===== config.mk =====
export PLATFORM = asap7
export DESIGN_NAME = e203_reset_seq_flat
export DESIGN_NICKNAME = d
export VERILOG_FILES = /design/src/rtl/e203_reset_seq_if.sv /design/src/rtl/e203_reset_seq.sv /design/src/flat_wrapper.sv
export SDC_FILE = /design/constraint.sdc
export NUM_CORES = 1
export LEC_CHECK = 0
export BUFFER_PORTS_ARGS = -buffer_cell BUFx2_ASAP7_75t_R
export CORE_ASPECT_RATIO = 0.8
export CORE_MARGIN = 1.2
export CORE_UTILIZATION = 57
export CORNER = BC
export CTS_CLUSTER_SIZE = 10
export DETAILED_ROUTE_END_ITERATION = 12
export GPL_TIMING_DRIVEN = 1
export MAX_ROUTING_LAYER = M5
export PLACE_DENSITY_LB_ADDON = 0.2
export SLEW_MARGIN = 20
export SYNTH_ARGS = -nofsm -noshare
export SYNTH_HDL_FRONTEND = slang
export SYNTH_SLANG_ARGS = --single-unit

===== constraint.sdc =====
# times in ps, capacitances in fF
create_clock -name clk -period 260 [get_ports clk]
set_input_delay 52 -clock clk [delete_from_list [all_inputs] [get_ports clk]]
set_output_delay 52 -clock clk [all_outputs]
set_load 10 [all_outputs]

===== src/rtl/e203_reset_seq_if.sv =====
// rtl/e203_reset_seq_if.sv - request/ack and domain-reset bundle for the E203 reset sequencer
//
// Purpose: groups the reset sequencer's handshake, request and reset outputs.
//   master : requester/observer side (drives requests, ack, test_mode, cause_clr)
//   slave  : sequencer side (drives quiesce_req, domain resets, rst_cause, seq_busy)
// Signals:
//   test_mode    DFT bypass: resets follow ~rst combinationally
//   sw_rst_req   software full reset request
//   wdg_rst_req  watchdog full reset request
//   dbg_rst_req  debug core-only reset request
//   quiesce_ack  core has drained outstanding bus traffic
//   cause_clr    clears rst_cause
//   quiesce_req  request core to drain
//   rst_aon_n    always-on domain reset, active-low
//   rst_itcm_n   ITCM reset, active-low
//   rst_dtcm_n   DTCM reset, active-low
//   rst_core_n   core reset, active-low
//   rst_cause    sticky cause: [0] sw, [1] wdg, [2] dbg, [3] quiesce timeout
//   seq_busy     sequencer not in RUN
interface e203_reset_seq_if;
  logic       test_mode;
  logic       sw_rst_req;
  logic       wdg_rst_req;
  logic       dbg_rst_req;
  logic       quiesce_ack;
  logic       cause_clr;
  logic       quiesce_req;
  logic       rst_aon_n;
  logic       rst_itcm_n;
  logic       rst_dtcm_n;
  logic       rst_core_n;
  logic [3:0] rst_cause;
  logic       seq_busy;

  modport master (
    output test_mode, sw_rst_req, wdg_rst_req, dbg_rst_req, quiesce_ack, cause_clr,
    input  quiesce_req, rst_aon_n, rst_itcm_n, rst_dtcm_n, rst_core_n, rst_cause, seq_busy
  );

  modport slave (
    input  test_mode, sw_rst_req, wdg_rst_req, dbg_rst_req, quiesce_ack, cause_clr,
    output quiesce_req, rst_aon_n, rst_itcm_n, rst_dtcm_n, rst_core_n, rst_cause, seq_busy
  );
endinterface


===== src/rtl/e203_reset_seq.sv =====
// rtl/e203_reset_seq.sv - ordered domain reset release with quiesce handshake and sticky cause
//
// Purpose: after power-on reset, releases always-on, then ITCM/DTCM, then core.
//   Software/watchdog requests reset ITCM+DTCM+core; debug requests reset the core
//   only. Before asserting resets the core is asked to quiesce (with a timeout).
// Ports:
//   clk  clock
//   rst  synchronous, active-high reset
//   bus  e203_reset_seq_if.slave (requests, quiesce handshake, domain resets, cause, busy)
module e203_reset_seq #(
  parameter int HOLD_CYCLES     = 16,
  parameter int STAGE_GAP       = 4,
  parameter int QUIESCE_TIMEOUT = 64,
  parameter int CNT_W           = 8
) (
  input  logic             clk,
  input  logic             rst,
  e203_reset_seq_if.slave  bus
);

  typedef enum logic [2:0] {
    RUN      = 3'd0,
    QUIESCE  = 3'd1,
    HOLD     = 3'd2,
    REL_MEM  = 3'd3,
    REL_CORE = 3'd4
  } state_t;

  typedef enum logic {
    SCOPE_CORE = 1'b0,
    SCOPE_FULL = 1'b1
  } scope_t;

  // The counter holds "edges remaining minus one": a phase ends on the edge
  // that finds it at zero. Reset loads the full HOLD_CYCLES because the first
  // edge with rst low already counts as a HOLD cycle.
  localparam logic [CNT_W-1:0] HOLD_POR  = CNT_W'(HOLD_CYCLES);
  localparam logic [CNT_W-1:0] HOLD_LOAD = CNT_W'(HOLD_CYCLES - 1);
  localparam logic [CNT_W-1:0] GAP_LOAD  = CNT_W'(STAGE_GAP - 1);
  localparam logic [CNT_W-1:0] QT_LOAD   = CNT_W'(QUIESCE_TIMEOUT - 1);
  localparam logic [CNT_W-1:0] CNT_ONE   = CNT_W'(1);

  state_t           state_q, state_d;
  scope_t           scope_q, scope_d;
  logic [CNT_W-1:0] cnt_q, cnt_d;
  logic [3:0]       cause_q, cause_d, cause_set;
  logic             mem_q, mem_d;
  logic             core_q, core_d;
  logic             qreq_q, qreq_d;
  logic             busy_q, busy_d;
  logic             aon_q;

  logic             full_req;
  logic [3:0]       full_bit;

  // Watchdog outranks software when both arrive together.
  assign full_req = bus.wdg_rst_req | bus.sw_rst_req;
  assign full_bit = bus.wdg_rst_req ? 4'b0010 : 4'b0001;

  always_ff @(posedge clk) begin
    if (rst) begin
      state_q <= HOLD;
      scope_q <= SCOPE_FULL;
      cnt_q   <= HOLD_POR;
      cause_q <= 4'b0000;
      mem_q   <= 1'b0;
      core_q  <= 1'b0;
      qreq_q  <= 1'b0;
      busy_q  <= 1'b1;
      aon_q   <= 1'b0;
    end else begin
      state_q <= state_d;
      scope_q <= scope_d;
      cnt_q   <= cnt_d;
      cause_q <= cause_d;
      mem_q   <= mem_d;
      core_q  <= core_d;
      qreq_q  <= qreq_d;
      busy_q  <= busy_d;
      aon_q   <= 1'b1;
    end
  end

  // Output registers are loaded with the values for the state being entered,
  // so each reset changes on the same edge as the transition that causes it.
  always_comb begin
    state_d   = state_q;
    scope_d   = scope_q;
    cnt_d     = cnt_q;
    cause_set = 4'b0000;
    mem_d     = mem_q;
    core_d    = core_q;
    qreq_d    = 1'b0;
    busy_d    = 1'b1;

    case (state_q)
      RUN: begin
        busy_d = 1'b0;
        if (full_req) begin
          cause_set = full_bit;
          scope_d   = SCOPE_FULL;
        end else if (bus.dbg_rst_req) begin
          cause_set = 4'b0100;
          scope_d   = SCOPE_CORE;
        end
        if (full_req || bus.dbg_rst_req) begin
          state_d = QUIESCE;
          cnt_d   = QT_LOAD;
          qreq_d  = 1'b1;
          busy_d  = 1'b1;
        end
      end

      QUIESCE: begin
        qreq_d = 1'b1;
        // A full request upgrades a pending core-only reset before HOLD entry.
        if (scope_q == SCOPE_CORE && full_req) begin
          cause_set = full_bit;
          scope_d   = SCOPE_FULL;
        end
        if (bus.quiesce_ack || cnt_q == '0) begin
          if (!bus.quiesce_ack) begin
            cause_set[3] = 1'b1;
          end
          state_d = HOLD;
          qreq_d  = 1'b0;
          cnt_d   = HOLD_LOAD;
          core_d  = 1'b0;
          if (scope_d == SCOPE_FULL) begin
            mem_d = 1'b0;
          end
        end else begin
          cnt_d = cnt_q - CNT_ONE;
        end
      end

      HOLD: begin
        if (scope_q == SCOPE_CORE && full_req) begin
          // Late upgrade: memories join the reset and the hold restarts.
          cause_set = full_bit;
          scope_d   = SCOPE_FULL;
          mem_d     = 1'b0;
          cnt_d     = HOLD_LOAD;
        end else if (cnt_q == '0) begin
          if (scope_q == SCOPE_FULL) begin
            mem_d   = 1'b1;
            cnt_d   = GAP_LOAD;
            state_d = REL_MEM;
          end else begin
            state_d = REL_CORE;
          end
        end else begin
          cnt_d = cnt_q - CNT_ONE;
        end
      end

      REL_MEM: begin
        if (cnt_q == '0) begin
          state_d = REL_CORE;
        end else begin
          cnt_d = cnt_q - CNT_ONE;
        end
      end

      REL_CORE: begin
        state_d = RUN;
      end

      default: begin
        state_d = HOLD;
      end
    endcase

    // REL_CORE is a zero-length step: the core is released on the same edge
    // that leaves the previous phase, and the sequencer lands directly in RUN.
    if (state_d == REL_CORE) begin
      state_d = RUN;
      core_d  = 1'b1;
      busy_d  = 1'b0;
    end

    // A cause bit being set wins over a simultaneous clear.
    cause_d = (bus.cause_clr ? 4'b0000 : cause_q) | cause_set;
  end

  // DFT bypass: resets follow rst directly and the quiesce request is masked;
  // the sequencer itself keeps running.
  assign bus.rst_aon_n   = bus.test_mode ? ~rst : aon_q;
  assign bus.rst_itcm_n  = bus.test_mode ? ~rst : mem_q;
  assign bus.rst_dtcm_n  = bus.test_mode ? ~rst : mem_q;
  assign bus.rst_core_n  = bus.test_mode ? ~rst : core_q;
  assign bus.quiesce_req = bus.test_mode ? 1'b0 : qreq_q;
  assign bus.rst_cause   = cause_q;
  assign bus.seq_busy    = busy_q;

endmodule

===== src/flat_wrapper.sv =====
// flat-port wrapper written by rule: the top's interface ports become plain ports
module e203_reset_seq_flat 
#(
  parameter int HOLD_CYCLES     = 16,
  parameter int STAGE_GAP       = 4,
  parameter int QUIESCE_TIMEOUT = 64,
  parameter int CNT_W           = 8
)
  (clk, rst, bus_test_mode, bus_sw_rst_req, bus_wdg_rst_req, bus_dbg_rst_req, bus_quiesce_ack, bus_cause_clr, bus_quiesce_req, bus_rst_aon_n, bus_rst_itcm_n, bus_rst_dtcm_n, bus_rst_core_n, bus_rst_cause, bus_seq_busy);
  e203_reset_seq_if bus_i ();
  input  logic clk;
  input  logic rst;
  input wire logic [$bits(bus_i.test_mode)-1:0] bus_test_mode;
  input wire logic [$bits(bus_i.sw_rst_req)-1:0] bus_sw_rst_req;
  input wire logic [$bits(bus_i.wdg_rst_req)-1:0] bus_wdg_rst_req;
  input wire logic [$bits(bus_i.dbg_rst_req)-1:0] bus_dbg_rst_req;
  input wire logic [$bits(bus_i.quiesce_ack)-1:0] bus_quiesce_ack;
  input wire logic [$bits(bus_i.cause_clr)-1:0] bus_cause_clr;
  output wire logic [$bits(bus_i.quiesce_req)-1:0] bus_quiesce_req;
  output wire logic [$bits(bus_i.rst_aon_n)-1:0] bus_rst_aon_n;
  output wire logic [$bits(bus_i.rst_itcm_n)-1:0] bus_rst_itcm_n;
  output wire logic [$bits(bus_i.rst_dtcm_n)-1:0] bus_rst_dtcm_n;
  output wire logic [$bits(bus_i.rst_core_n)-1:0] bus_rst_core_n;
  output wire logic [$bits(bus_i.rst_cause)-1:0] bus_rst_cause;
  output wire logic [$bits(bus_i.seq_busy)-1:0] bus_seq_busy;
  assign bus_i.test_mode = bus_test_mode;
  assign bus_i.sw_rst_req = bus_sw_rst_req;
  assign bus_i.wdg_rst_req = bus_wdg_rst_req;
  assign bus_i.dbg_rst_req = bus_dbg_rst_req;
  assign bus_i.quiesce_ack = bus_quiesce_ack;
  assign bus_i.cause_clr = bus_cause_clr;
  assign bus_quiesce_req = bus_i.quiesce_req;
  assign bus_rst_aon_n = bus_i.rst_aon_n;
  assign bus_rst_itcm_n = bus_i.rst_itcm_n;
  assign bus_rst_dtcm_n = bus_i.rst_dtcm_n;
  assign bus_rst_core_n = bus_i.rst_core_n;
  assign bus_rst_cause = bus_i.rst_cause;
  assign bus_seq_busy = bus_i.seq_busy;
  e203_reset_seq #(.HOLD_CYCLES(HOLD_CYCLES), .STAGE_GAP(STAGE_GAP), .QUIESCE_TIMEOUT(QUIESCE_TIMEOUT), .CNT_W(CNT_W)) u_core (.clk(clk), .rst(rst), .bus(bus_i));
endmodule

==> results of run 1 <==
==> kinds of logic after synthesis <==
kind of cell / synth area share
compound gates: 0.303
xor+xnor: 0.0170
fa+ha+maj: 0.00694
buf+inv: 0.0718
flops: 0.324
other cells: 0.00231
simple gates: 0.275
==> power by group <==
part | total [mW] | internal, mW | leakage [nW] | switching, mW
clock network | 0.0804 | 0.0418 | 0.359 | 0.0387
registers | 0.133 | 0.126 | 3.26 | 0.00649
logic | 0.0646 | 0.0311 | 9.86 | 0.0335
==> state kept, by name, summed over array words and instances, names as in the netlist <==
register and flops:
u_core.state_q 3, u_core.bus.rst_cause 4, u_core.qreq_q 1, u_core.core_q 1
u_core.cnt_q 8, u_core.aon_q 1, u_core.scope_q 1, u_core.mem_q 1
u_core.bus.seq_busy 1
==> placed cells by master (no fill, tap or decap) <==
cell,n
AND5x2_ASAP7_75t_R,1
AND3x4_ASAP7_75t_R,1
NAND3x2_ASAP7_75t_R,1
OR4x1_ASAP7_75t_R,1
NAND2x1_ASAP7_75t_R,11
AND3x1_ASAP7_75t_R,7
DFFHQNx1_ASAP7_75t_R,21
OA21x2_ASAP7_75t_R,10
AO222x2_ASAP7_75t_R,1
OR3x1_ASAP7_75t_R,6
OA211x2_ASAP7_75t_R,11
OR2x2_ASAP7_75t_R,3
INVx1_ASAP7_75t_R,21
NOR2x1_ASAP7_75t_R,7
XNOR2x2_ASAP7_75t_R,2
AO32x1_ASAP7_75t_R,4
AO221x2_ASAP7_75t_R,1
BUFx3_ASAP7_75t_R,2
OA22x2_ASAP7_75t_R,3
BUFx2_ASAP7_75t_R,20
OAI21x1_ASAP7_75t_R,3
NOR3x1_ASAP7_75t_R,1
AO21x1_ASAP7_75t_R,11
AND2x2_ASAP7_75t_R,7
BUFx12_ASAP7_75t_R,1
AND4x1_ASAP7_75t_R,4
AO211x2_ASAP7_75t_R,2
AO22x1_ASAP7_75t_R,2
TIELOx1_ASAP7_75t_R,1
AND2x4_ASAP7_75t_R,1
MAJx2_ASAP7_75t_R,1
AO221x1_ASAP7_75t_R,1
==> worst max-delay path by stage <==
stage                                  from               to  slack, ps  cells past startpoint
after floorplan                         rst   bus_rst_itcm_n         58                      4
after global placement      bus_wdg_rst_req  u_core.cnt_q[5]         55                      6
after detailed placement    bus_wdg_rst_req  u_core.cnt_q[1]         53                      6
after CTS                 u_core.state_q[1]  u_core.cnt_q[4]         61                      5
after global routing      u_core.state_q[1]  u_core.cnt_q[4]         53                      5
final                     u_core.state_q[1]  u_core.cnt_q[4]         59                      5
==> critical path, delay by kind of cell, from the launching register on <==
| kind | cells | cell delay (ps) |
|---|---|---|
| AND/OR/NAND/NOR | 2 | 59 |
| flip-flops | 1 | 56 |
| AO/OA/AOI/OAI | 2 | 47 |
| buffers and inverters | 1 | 32 |
==> through the flow <==
| stage | power [mW] | hold slack [ps] |
|---|---|---|
| floorplan | 0.192 | 34.5 |
| global placement | 0.201 | 35.8 |
| detailed placement | 0.202 | 36.5 |
| CTS | 0.279 | 32.0 |
| global route | 0.286 | 31.7 |
| finish | 0.278 | 32.7 |
==> routing by layer <==
metal  vias to the layer above  GRT usage  wire (um)
M7                           -          -          0
M3                          86      0.126        156
M1                         571          -          -
M5                           0     0.0115          7
M6                           0          -          0
M4                          12     0.0229         28
M2                         767      0.160        149
==> layout make-up <==
class                   count  area share
inverters                  21      0.0430
tie cells                   1     0.00205
repair buffers             19      0.0662
flip-flops and latches     21       0.286
clock buffers               4      0.0211
multi-input cells         103       0.532
well taps                  36      0.0491
==> results.md, run 1 <==
Floorplan:
- After floorplanning, the core was divided into 18 placement rows.
- The initial cell density of the core is 0.610.
- The core region is 31.0 um^2.
- The horizontal die dimension is 8.84 um.
- The die is 7.55 um tall.
- The die covers 66.7 um^2.
- The I/O pin count is 18.

Placement:
- Prior to clock tree synthesis, the placed netlist has a worst setup slack of 53.1 ps.
- The post-place instance area is 20.9 um^2.
- The total instance count after detailed placement is 201.
- The congestion estimate from routability-driven global placement came to 0.576.
- The number of port buffers is 17.
- The HPWL after detailed placement is 257 um.

Critical path:
- The critical path startpoint category is a flip-flop.
- The worst flop-to-flop path startpoint is u_core.state_q[1].
- The required time at the endpoint of the critical path is 291 ps.
- The maximum single-stage delay on the critical path is 56 ps.
- For flop-to-flop paths, the worst setup slack is 59 ps.
- The worst register-to-register path has a depth of 5.
- The maximum fanout along the worst path is 8.
- Traced cell by cell, the critical path runs through INVx1 -> AND4x1 -> OA22x2 -> AND3x1 -> AO221x2.
- The library cell contributing the largest single delay on the critical path is DFFHQNx1_ASAP7_75t_R.
- The worst setup path is captured at a flip-flop.
- The destination of the worst register-to-register timing path is u_core.cnt_q[4].
- The category of the most critical setup path is flip-flop to flip-flop.
- STA puts the critical path data arrival time at 231 ps.

CTS:
- The post-cts repair resize count is 0.
- The total number of H-tree levels is 1.
- The number of buffers between clock root and the deepest sink is 2.
- The post-CTS setup repair buffer count is 0.
- TritonCTS built the clock tree.
- Counting every sink on the clock net gives 21.
- Clock latency on the worst-skew pair, taken at its later pin, is 36 ps.
- The clock buffer count from CTS is 3.
- The master cell of the clock root buffer is BUFx2_ASAP7_75t_R.
- The count of hold buffers inserted by post-cts repair is 0.
- Clock-pin slew was measured on the worst setup and hold paths at 27 ps.

Drt:
- The residual antenna-violating net count after detailed routing is 0.
- The number of detailed-route iterations in the first pass is 3.
- The DRC violation count after routing is 0.
- The initial DRC count is 72.
- The routed wire length per instance is 1.67 um.
- After detailed routing, the number of vias per cell comes to 7.00.
- The number of vias in the routed layout is 1436.
- The routed design has 343 um of wire.

Cells and area:
- The antenna diode count is 0.
- Once layout is done, the placed cells without fillers occupy 21.4 um^2.
- The post-layout utilization of the core is 0.690.
- The footprint of the multi-input gates is 11.4 um^2.
- The sequential cells in the finished layout cover a total of 6.12 um^2.
- The area added between synthesis and finish is 13.1%.
- The share of post-route cells with drive strength above 1 is 0.402.
- The number of fill cells is 167.
- The final instance count without filler cells is 205.
- After the last flow step, the layout net total stands at 178.

Synth:
- The number of instances in the synthesized netlist is 152.
- The mapped netlist covers 18.9 um^2.
- The total nets after synthesis is 160.
- The netlist uses 30 different library cells.
- Of all flip-flops after synthesis, the portion carrying an async set or reset was 0.
- Of the post-synthesis cell area, the dominant cell type holds 0.324.
- The total of flip-flops plus latches after synthesis is 21.
- The synthesized design spends more area on one cell type than any other, namely DFFHQNx1_ASAP7_75t_R.
- The commonest cells after synthesis are 21 x DFFHQNx1_ASAP7_75t_R, 21 x INVx1_ASAP7_75t_R, 11 x AO21x1_ASAP7_75t_R, 11 x NAND2x1_ASAP7_75t_R, 11 x OA211x2_ASAP7_75t_R.
- The mean area per synthesized cell is 0.124 um^2.
- The number of synthesis warnings is 1.
- The predominant post-synthesis flop cell is DFFHQNx1_ASAP7_75t_R.
- After synthesis, the cell types taking the most area are DFFHQNx1_ASAP7_75t_R 32%, OA211x2_ASAP7_75t_R 6.8%, OA21x2_ASAP7_75t_R 5.4%, AO21x1_ASAP7_75t_R 5.1%, NAND2x1_ASAP7_75t_R 5.1%.
- The fraction of the yosys area taken by sequential cells is 0.324.

Worst hold path:
- The startpoint identified for the worst hold timing path is rst.
- For hold timing, the worst endpoint is u_core.core_q.
- The path class of the tightest hold or removal check is input port to flip-flop.
- The worst hold path passes through 2 cells.

Global route:
- The overall global routing resource usage is 0.0861.
- The remaining global-route overflow is 0.
- The via count of the first global-routing pass is 1344.
- The global-route wire length before repair is 577 um.
- The pin count of the biggest net entering global routing is 16.

Power and ir drop:
- Summed over all cells, the static leakage comes to 13.5 nW.
- The peak supply drop is 3.92 mV.
- The ratio of total power to cell area is 13000 nW/um^2.

Timing:
- The number of pins with negative max-slew slack in the final report was 0.
- The count of endpoints failing hold in the final timing report was 0.
- Setup total negative slack on the finished layout was measured at 0 ps.
- After layout, the worst setup slack is 59.3 ps.
- Static timing analysis puts the maximum clock frequency at 4980 MHz.
- Counting I/O delays and the setup requirement, the final critical path takes 201 ps.
- Setup repair after global routing left no endpoint under its margin.
- At the pin with the least slew margin, the transition time is 70.1 ps.
- The worst slew margin relative to its limit is 0.781.
- The clock arrives with 3.23 ps of skew.
- Of the available clock period, the critical path in the final layout requires 0.772.
- The setup violation total in the final timing report is 0.

Status:
- The flow ran to the end, and the final reports show no timing, DRC or antenna violations.

Job:
- The number of max-cap violations is 0.
No activity file was read; power rests on OpenSTA's default activity.
==> run 2, diff against run 1 <==
==> constraint.sdc (replaced) <==
# times in ps, capacitances in fF
create_clock -name clk -period 200 [get_ports clk]
set_input_delay 40 -clock clk [delete_from_list [all_inputs] [get_ports clk]]
set_output_delay 40 -clock clk [all_outputs]
set_load 10 [all_outputs]
==> run 2 against run 1 <==
  * Clock power is 29% higher
  * Clock skew down 0.59 ps
  * Power up 32%
  * Flip-flop and latch count is the same
  * First-iteration DRC count fell by 31%
  * Global-route usage is 0.35 points higher
  * Non-clock buffer count rose by 6
  * Design area is 2.5% higher
  * Critical path type unchanged
==> results.md, run 2 (synthesis gave the netlist of run 1 again) <==
Timing:
- The setup violation total in the final timing report was 0 (unchanged).
- The final total negative setup slack is 0 ps (unchanged).
- The worst slew margin relative to its limit is 0.780 (-0.000955).
- The fmax is 5380 MHz (+7.9%).
- The count of endpoints failing hold in the final timing report came to 0 (unchanged).
- The time the final worst path needs with I/O delays and setup is 186 ps (-14.7 ps).
- The actual slew at the worst max-slew pin is 70.4 ps (+0.306 ps).
- The final setup slack of the worst path is 14.0 ps (-45.3 ps).
- Setup repair after global routing left no endpoint under its margin.
- The clock skew is 2.64 ps (-0.590 ps).
- The worst hold slack was 19.8 ps (-12.9 ps).
- The number of pins with negative max-slew slack in the final report is 0 (unchanged).
- The ratio of final minimum period to clock period is 0.930 (+0.158).

Power and ir drop:
- The proportion of power drawn by flip-flops and latches is 0.462 (-0.016).
- The internal power consumption is 0.263 mW (+32%).
- The relative contribution of combinational cells to total power is 0.254 (+0.021).
- The peak supply drop is 3.33 mV (-15%).
- The ratio of total power to cell area came to 16700 nW/um^2 (+29%).
- The switching power total is 0.103 mW (+31%).
- The total power is 0.366 mW (+32%).
- The leakage component of the power is 14.0 nW (+4.0%).
- The clock network fraction of total power is 0.285 (-0.005).
- The switching fraction of total power is 0.281 (-0.00208).

Drt:
- The number of vias in the routed layout is 1423 (-0.91%).
- The residual antenna-violating net count after detailed routing is 0 (unchanged).
- The routed wire length per instance is 1.65 um (-1.4%).
- The final routed wirelength across all metal layers was 348 um (+1.5%).
- The ratio of routed vias to standard cells is 6.74 (-3.7%).
- The number of detailed-route iterations in the first pass is 4 (+1).
- The initial DRC count is 50 (-31%).
- The DRC violation count after routing is 0 (unchanged).

Floorplan:
- The area of the placeable core is 31.0 um^2 (unchanged).
- The initial cell density of the core is 0.610 (unchanged).
- The I/O pin count is 18 (unchanged).
- The height of the die is 7.55 um (unchanged).
- The number of rows in the core area is 18 (unchanged).
- The die area is 66.7 um^2 (unchanged).
- The horizontal die dimension is 8.84 um (unchanged).

Critical path:
- The library cell contributing the largest single delay on the critical path is DFFHQNx1_ASAP7_75t_R.
- Grouping stages by cell kind, the critical path spends the most delay in simple AND/OR/NAND/NOR gates.
- The critical path startpoint category is a flip-flop.
- The maximum single-stage delay on the critical path is 45 ps (-11 ps).
- The worst setup path is captured at a flip-flop.
- The data arrival time of the critical path is 214 ps (-18 ps).
- The maximum fanout along the worst path is 8 (unchanged).
- Traced cell by cell, the critical path runs through AND5x2 -> NAND2x1 -> OA22x2 -> AND3x1 -> AO221x2.
- The slack of the worst reg-to-reg path is 14 ps (-45 ps).
- The required time at the endpoint of the critical path is 228 ps (-63 ps).
- The number of buffers and inverters on the critical path is 0 (-1).
- The worst setup path is of the flip-flop to flip-flop kind.

Cells and area:
- The flip-flop count of the largest register, all copies and words added is 8 (unchanged).
- The share of post-route cells with drive strength above 1 is 0.423 (+0.0205).
- The net total in the final layout is 184 (+3.4%).
- The register ranked first by flip-flop count is u_core.cnt_q.
- The post-layout utilization of the core is 0.707 (+0.0169).
- The post-route cell area came to 21.9 um^2 (+2.5%).
- The number of fill cells is 159 (-4.8%).
- In the layout the commonest cells are 21 x INVx1_ASAP7_75t_R, 21 x DFFHQNx1_ASAP7_75t_R, 20 x BUFx2_ASAP7_75t_R.
- The area added between synthesis and finish is 15.9%.
- The final instance count without filler cells is 211 (+2.9%).
- The antenna diode count came to 0 (unchanged).

Placement:
- The detailed placer's ending HPWL was 269 um (+4.4%).
- The total instance count after detailed placement is 207 (+3.0%).
- The post-place instance area is 21.4 um^2 (+2.5%).
- The pre-CTS setup slack is 5.64 ps (-47.4 ps).
- The number of port buffers is 17 (unchanged).
- The routability congestion estimate from global placement is 0.573 (-0.40%).

Global route:
- The global-route wire length before repair came to 601 um (+4.2%).
- The overall global routing resource usage is 0.0896 (+0.00348).
- The pin count of the biggest net entering global routing came to 16 (unchanged).
- The remaining global-route overflow is 0 (unchanged).
- The via count of the first global-routing pass is 1326 (-1.3%).

CTS:
- The clock buffer count from CTS came to 3 (unchanged).
- The number of buffers between clock root and the deepest sink is 2 (unchanged).
- The clock latency on the worst-skew pair is 35 ps (about the same).
- The count of hold buffers inserted by post-cts repair was 0 (unchanged).
- The total number of H-tree levels is 1 (unchanged).
- The post-cts repair resize count is 0 (unchanged).
- The register clock-pin slew on the reported worst setup and hold paths is 27 ps (about the same).
- The post-CTS setup repair buffer count is 0 (unchanged).
- The cell sitting at the root of the clock tree is a BUFx2_ASAP7_75t_R.
- The clock net sink count was 21 (unchanged).
- The clock tree from TritonCTS is built.

Worst hold path:
- The tightest min-delay check is of the input port to flip-flop type.

Status:
- The flow ran to the end, and the final reports show no timing, DRC or antenna violations.

Job:
- The number of max-cap violations is 0 (unchanged).
## run 2: cell types whose count changed in the layout (fill, tap and decap cells not counted)
cell               change
BUFx3_ASAP7_75t_R      +6
## run 2: worst reg2reg max path, stage delays in order (launching register included)
cell                  delay [ps]
DFFHQNx1_ASAP7_75t_R          45
AND5x2_ASAP7_75t_R            31
NAND2x1_ASAP7_75t_R           29
OA22x2_ASAP7_75t_R            29
AND3x1_ASAP7_75t_R            21
AO221x2_ASAP7_75t_R           24
## run 2: final timing paths
check                                     start         endpoint  depth (start not counted)
worst min-delay path                        rst    u_core.core_q                          2
worst max-delay path            u_core.cnt_q[3]  u_core.cnt_q[4]                          5
worst min register to register  u_core.cnt_q[7]  u_core.cnt_q[7]                          1
worst max register to register  u_core.cnt_q[3]  u_core.cnt_q[4]                          5
## run 2: area by class of cell
cell class / instances / area (um^2) / area share
inverters: 21 / 0.919 / 0.0419
multi-input cells: 103 / 11.4 / 0.519
repair buffers: 25 / 1.94 / 0.0885
flip-flops and latches: 21 / 6.12 / 0.280
tie cells: 1 / 0.0437 / 0.00200
well taps: 36 / 1.05 / 0.0479
clock buffers: 4 / 0.452 / 0.0206
## run 2: routing by layer
layer / GRT usage / vias to the layer above / routed length [um]
M1: - / 584 / -
M2: 0.165 / 753 / 145
M3: 0.130 / 76 / 163
M4: 0.0254 / 10 / 31
M5: 0.0122 / 0 / 7
M6: - / 0 / 0
M7: - / - / 0
## run 2: power by group through the flow
| stage | clock [mW] | sequential (mW) | combinational, mW |
|---|---|---|---|
| after floorplan | 0 | 0.177 | 0.0719 |
| after global placement | 0 | 0.175 | 0.0916 |
| after detailed placement | 0 | 0.175 | 0.0922 |
| after CTS | 0.106 | 0.169 | 0.0926 |
| after global routing | 0.111 | 0.169 | 0.0968 |
| final | 0.104 | 0.169 | 0.0929 |
==> run 3, diff against run 2 <==
--- a/config.mk
+++ b/config.mk
@@ -7,7 +7,7 @@
 export LEC_CHECK = 0
 export BUFFER_PORTS_ARGS = -buffer_cell BUFx2_ASAP7_75t_R
 export CORE_ASPECT_RATIO = 0.8
-export CORE_MARGIN = 1.2
+export CORE_MARGIN = 1.5
 export CORE_UTILIZATION = 57
 export CORNER = BC
 export CTS_CLUSTER_SIZE = 10
==> run 3 against run 2 <==
  * Power grew 0.80%
  * Via count increased by 2.7%
  * Fmax is 0.47% higher
  * First-iteration DRC count increased by 62%
  * Register-to-register slack hardly changed
  * Flip-flop and latch count did not move
  * Sequential power barely moved
  * Design area grew 1.2%
==> results.md, run 3 (synthesis gave the netlist of run 1 again) <==
Floorplan:
- The number of rows in the core area is 18 (unchanged).
- The initial cell density of the core came to 0.610 (unchanged).
- The die area is 76.9 um^2 (+15%).
- The I/O pin count is 18 (unchanged).
- The area of the placeable core is 31.0 um^2 (unchanged).
- The horizontal die dimension came to 9.44 um (+6.8%).
- The height of the die is 8.15 um (+7.9%).

Cells and area:
- u_core.cnt_q holds more flip-flops than any other register.
- The final instance count without filler cells was 214 (+1.4%).
- The net total in the final layout is 187 (+1.6%).
- Relative to the synthesized area, the layout overhead comes to 17.3%.
- The flip-flop count of the largest register, all copies and words added is 8 (unchanged).
- The number of fill cells came to 147 (-7.5%).
- The post-layout utilization of the core is 0.716 (+0.00848).
- The share of post-route cells with drive strength above 1 is 0.433 (+0.00973).
- The antenna diode count is 0 (unchanged).
- In the layout the commonest cells are 21 x INVx1_ASAP7_75t_R, 21 x DFFHQNx1_ASAP7_75t_R, 20 x BUFx2_ASAP7_75t_R.

Worst hold path:
- The path class of the tightest hold or removal check is input port to flip-flop.

Drt:
- The residual antenna-violating net count after detailed routing is 0 (unchanged).
- The routed wire length per instance is 1.68 um (+1.7%).
- The final routed wirelength across all metal layers is 359 um (+3.2%).
- The ratio of routed vias to standard cells came to 6.83 (+1.2%).
- The initial DRC count was 81 (+62%).
- The DRC violation count after routing is 0 (unchanged).
- The number of detailed-route iterations in the first pass was 4 (unchanged).
- The number of vias in the routed layout is 1461 (+2.7%).

CTS:
- The post-cts repair resize count is 0 (unchanged).
- The post-CTS setup repair buffer count was 0 (unchanged).
- The clock tree from TritonCTS is built.
- The clock buffer count from CTS is 3 (unchanged).
- The register clock-pin slew on the reported worst setup and hold paths is 28 ps (about the same).
- The clock latency on the worst-skew pair is 35 ps (about the same).
- The total number of H-tree levels came to 1 (unchanged).
- The master cell of the clock root buffer is BUFx2_ASAP7_75t_R.
- The count of hold buffers inserted by post-cts repair is 0 (unchanged).
- The clock net sink count came to 21 (unchanged).
- The number of buffers between clock root and the deepest sink was 2 (unchanged).

Critical path:
- The required time at the endpoint of the critical path is 231 ps (+3 ps).
- The slack of the worst reg-to-reg path is 15 ps (about the same).
- The data arrival time of the critical path came to 216 ps (+2 ps).
- STA classifies the critical path startpoint as a flip-flop.
- The category of the most critical setup path is flip-flop to flip-flop.
- The maximum fanout along the worst path is 8 (unchanged).
- STA classifies the critical path endpoint as a flip-flop.

Global route:
- The overall global routing resource usage is 0.0757 (-0.0139).
- The global-route wire length before repair is 592 um (-1.5%).
- The pin count of the biggest net entering global routing came to 16 (unchanged).
- The via count of the first global-routing pass is 1305 (-1.6%).
- The remaining global-route overflow is 0 (unchanged).

Timing:
- The worst slew margin relative to its limit is 0.782 (+0.00166).
- The final setup slack of the worst path is 14.9 ps (+0.866 ps).
- The number of pins with negative max-slew slack in the final report is 0 (unchanged).
- The clock skew is 2.71 ps (+0.0661 ps).
- The time the final worst path needs with I/O delays and setup is 185 ps (-0.866 ps).
- The fmax is 5400 MHz (+0.47%).
- The count of endpoints failing hold in the final timing report was 0 (unchanged).
- Setup repair after global routing left no endpoint under its margin.
- The ratio of final minimum period to clock period is 0.926 (-0.00433).
- The setup violation total in the final timing report is 0 (unchanged).
- The actual slew at the worst max-slew pin is 69.8 ps (-0.533 ps).
- The final total negative setup slack was 0 ps (unchanged).

Power and ir drop:
- The ratio of total power to cell area is 16600 nW/um^2 (-0.40%).
- The leakage component of the power is 14.4 nW (+2.9%).
- The peak supply drop is 6.04 mV (+81%).
- The total power was 0.369 mW (+0.80%).

Status:
- The flow ran to the end, and the final reports show no timing, DRC or antenna violations.

Placement:
- The total instance count after detailed placement was 210 (+1.4%).
- The detailed placer's ending HPWL is 281 um (+4.7%).
- The number of port buffers is 17 (unchanged).
- The routability congestion estimate from global placement is 0.553 (-3.6%).
- The pre-CTS setup slack is 6.15 ps (+0.513 ps).

Job:
- The number of max-cap violations is 0 (unchanged).
==> run 3: per-layer routing <==
metal  global-route usage  routed length, um  vias up
M7                      -                  0        -
M6                      -                  0        0
M5                0.00766                  6        0
M4                 0.0191                 29        9
M3                  0.104                158       78
M2                  0.151                164      785
M1                      -                  -      589
==> run 3: area by class of cell <==
class,instances,area (um^2),share of cell area
repair buffers,28,2.20,0.0993
clock buffers,4,0.452,0.0204
inverters,21,0.919,0.0414
multi-input cells,103,11.4,0.513
tie cells,1,0.0437,0.00197
well taps,36,1.05,0.0474
flip-flops and latches,21,6.12,0.276
==> run 3: worst paths after layout <==
check,startpoint,end,depth (start not counted)
hold / removal,rst,u_core.core_q,2
setup / recovery,u_core.cnt_q[4],u_core.cnt_q[4],5
hold reg to reg,u_core.cnt_q[7],u_core.cnt_q[7],1
setup reg to reg,u_core.cnt_q[4],u_core.cnt_q[4],5
==> run 3: metrics by stage <==
step,cell area [um^2],hold slack (ps)
floorplan,18.9,34.5
global placement,21.7,35.7
detailed placement,21.7,36.6
CTS,22.2,20.8
global route,22.2,21.1
finish,22.2,19.9
==> run 3: power by group <==
| part | total, mW | switching (mW) | internal, mW |
|---|---|---|---|
| combinational | 0.0938 | 0.0485 | 0.0454 |
| sequential | 0.169 | 0.00495 | 0.164 |
| clock | 0.106 | 0.0517 | 0.0543 |
==> run 3: worst max-delay path, cell delays in order, from the launching register on <==
cell and delay (ps):
DFFHQNx1_ASAP7_75t_R 45, AND5x2_ASAP7_75t_R 33, NAND2x1_ASAP7_75t_R 27, OA22x2_ASAP7_75t_R 29, AND3x1_ASAP7_75t_R 20, AO221x2_ASAP7_75t_R 24
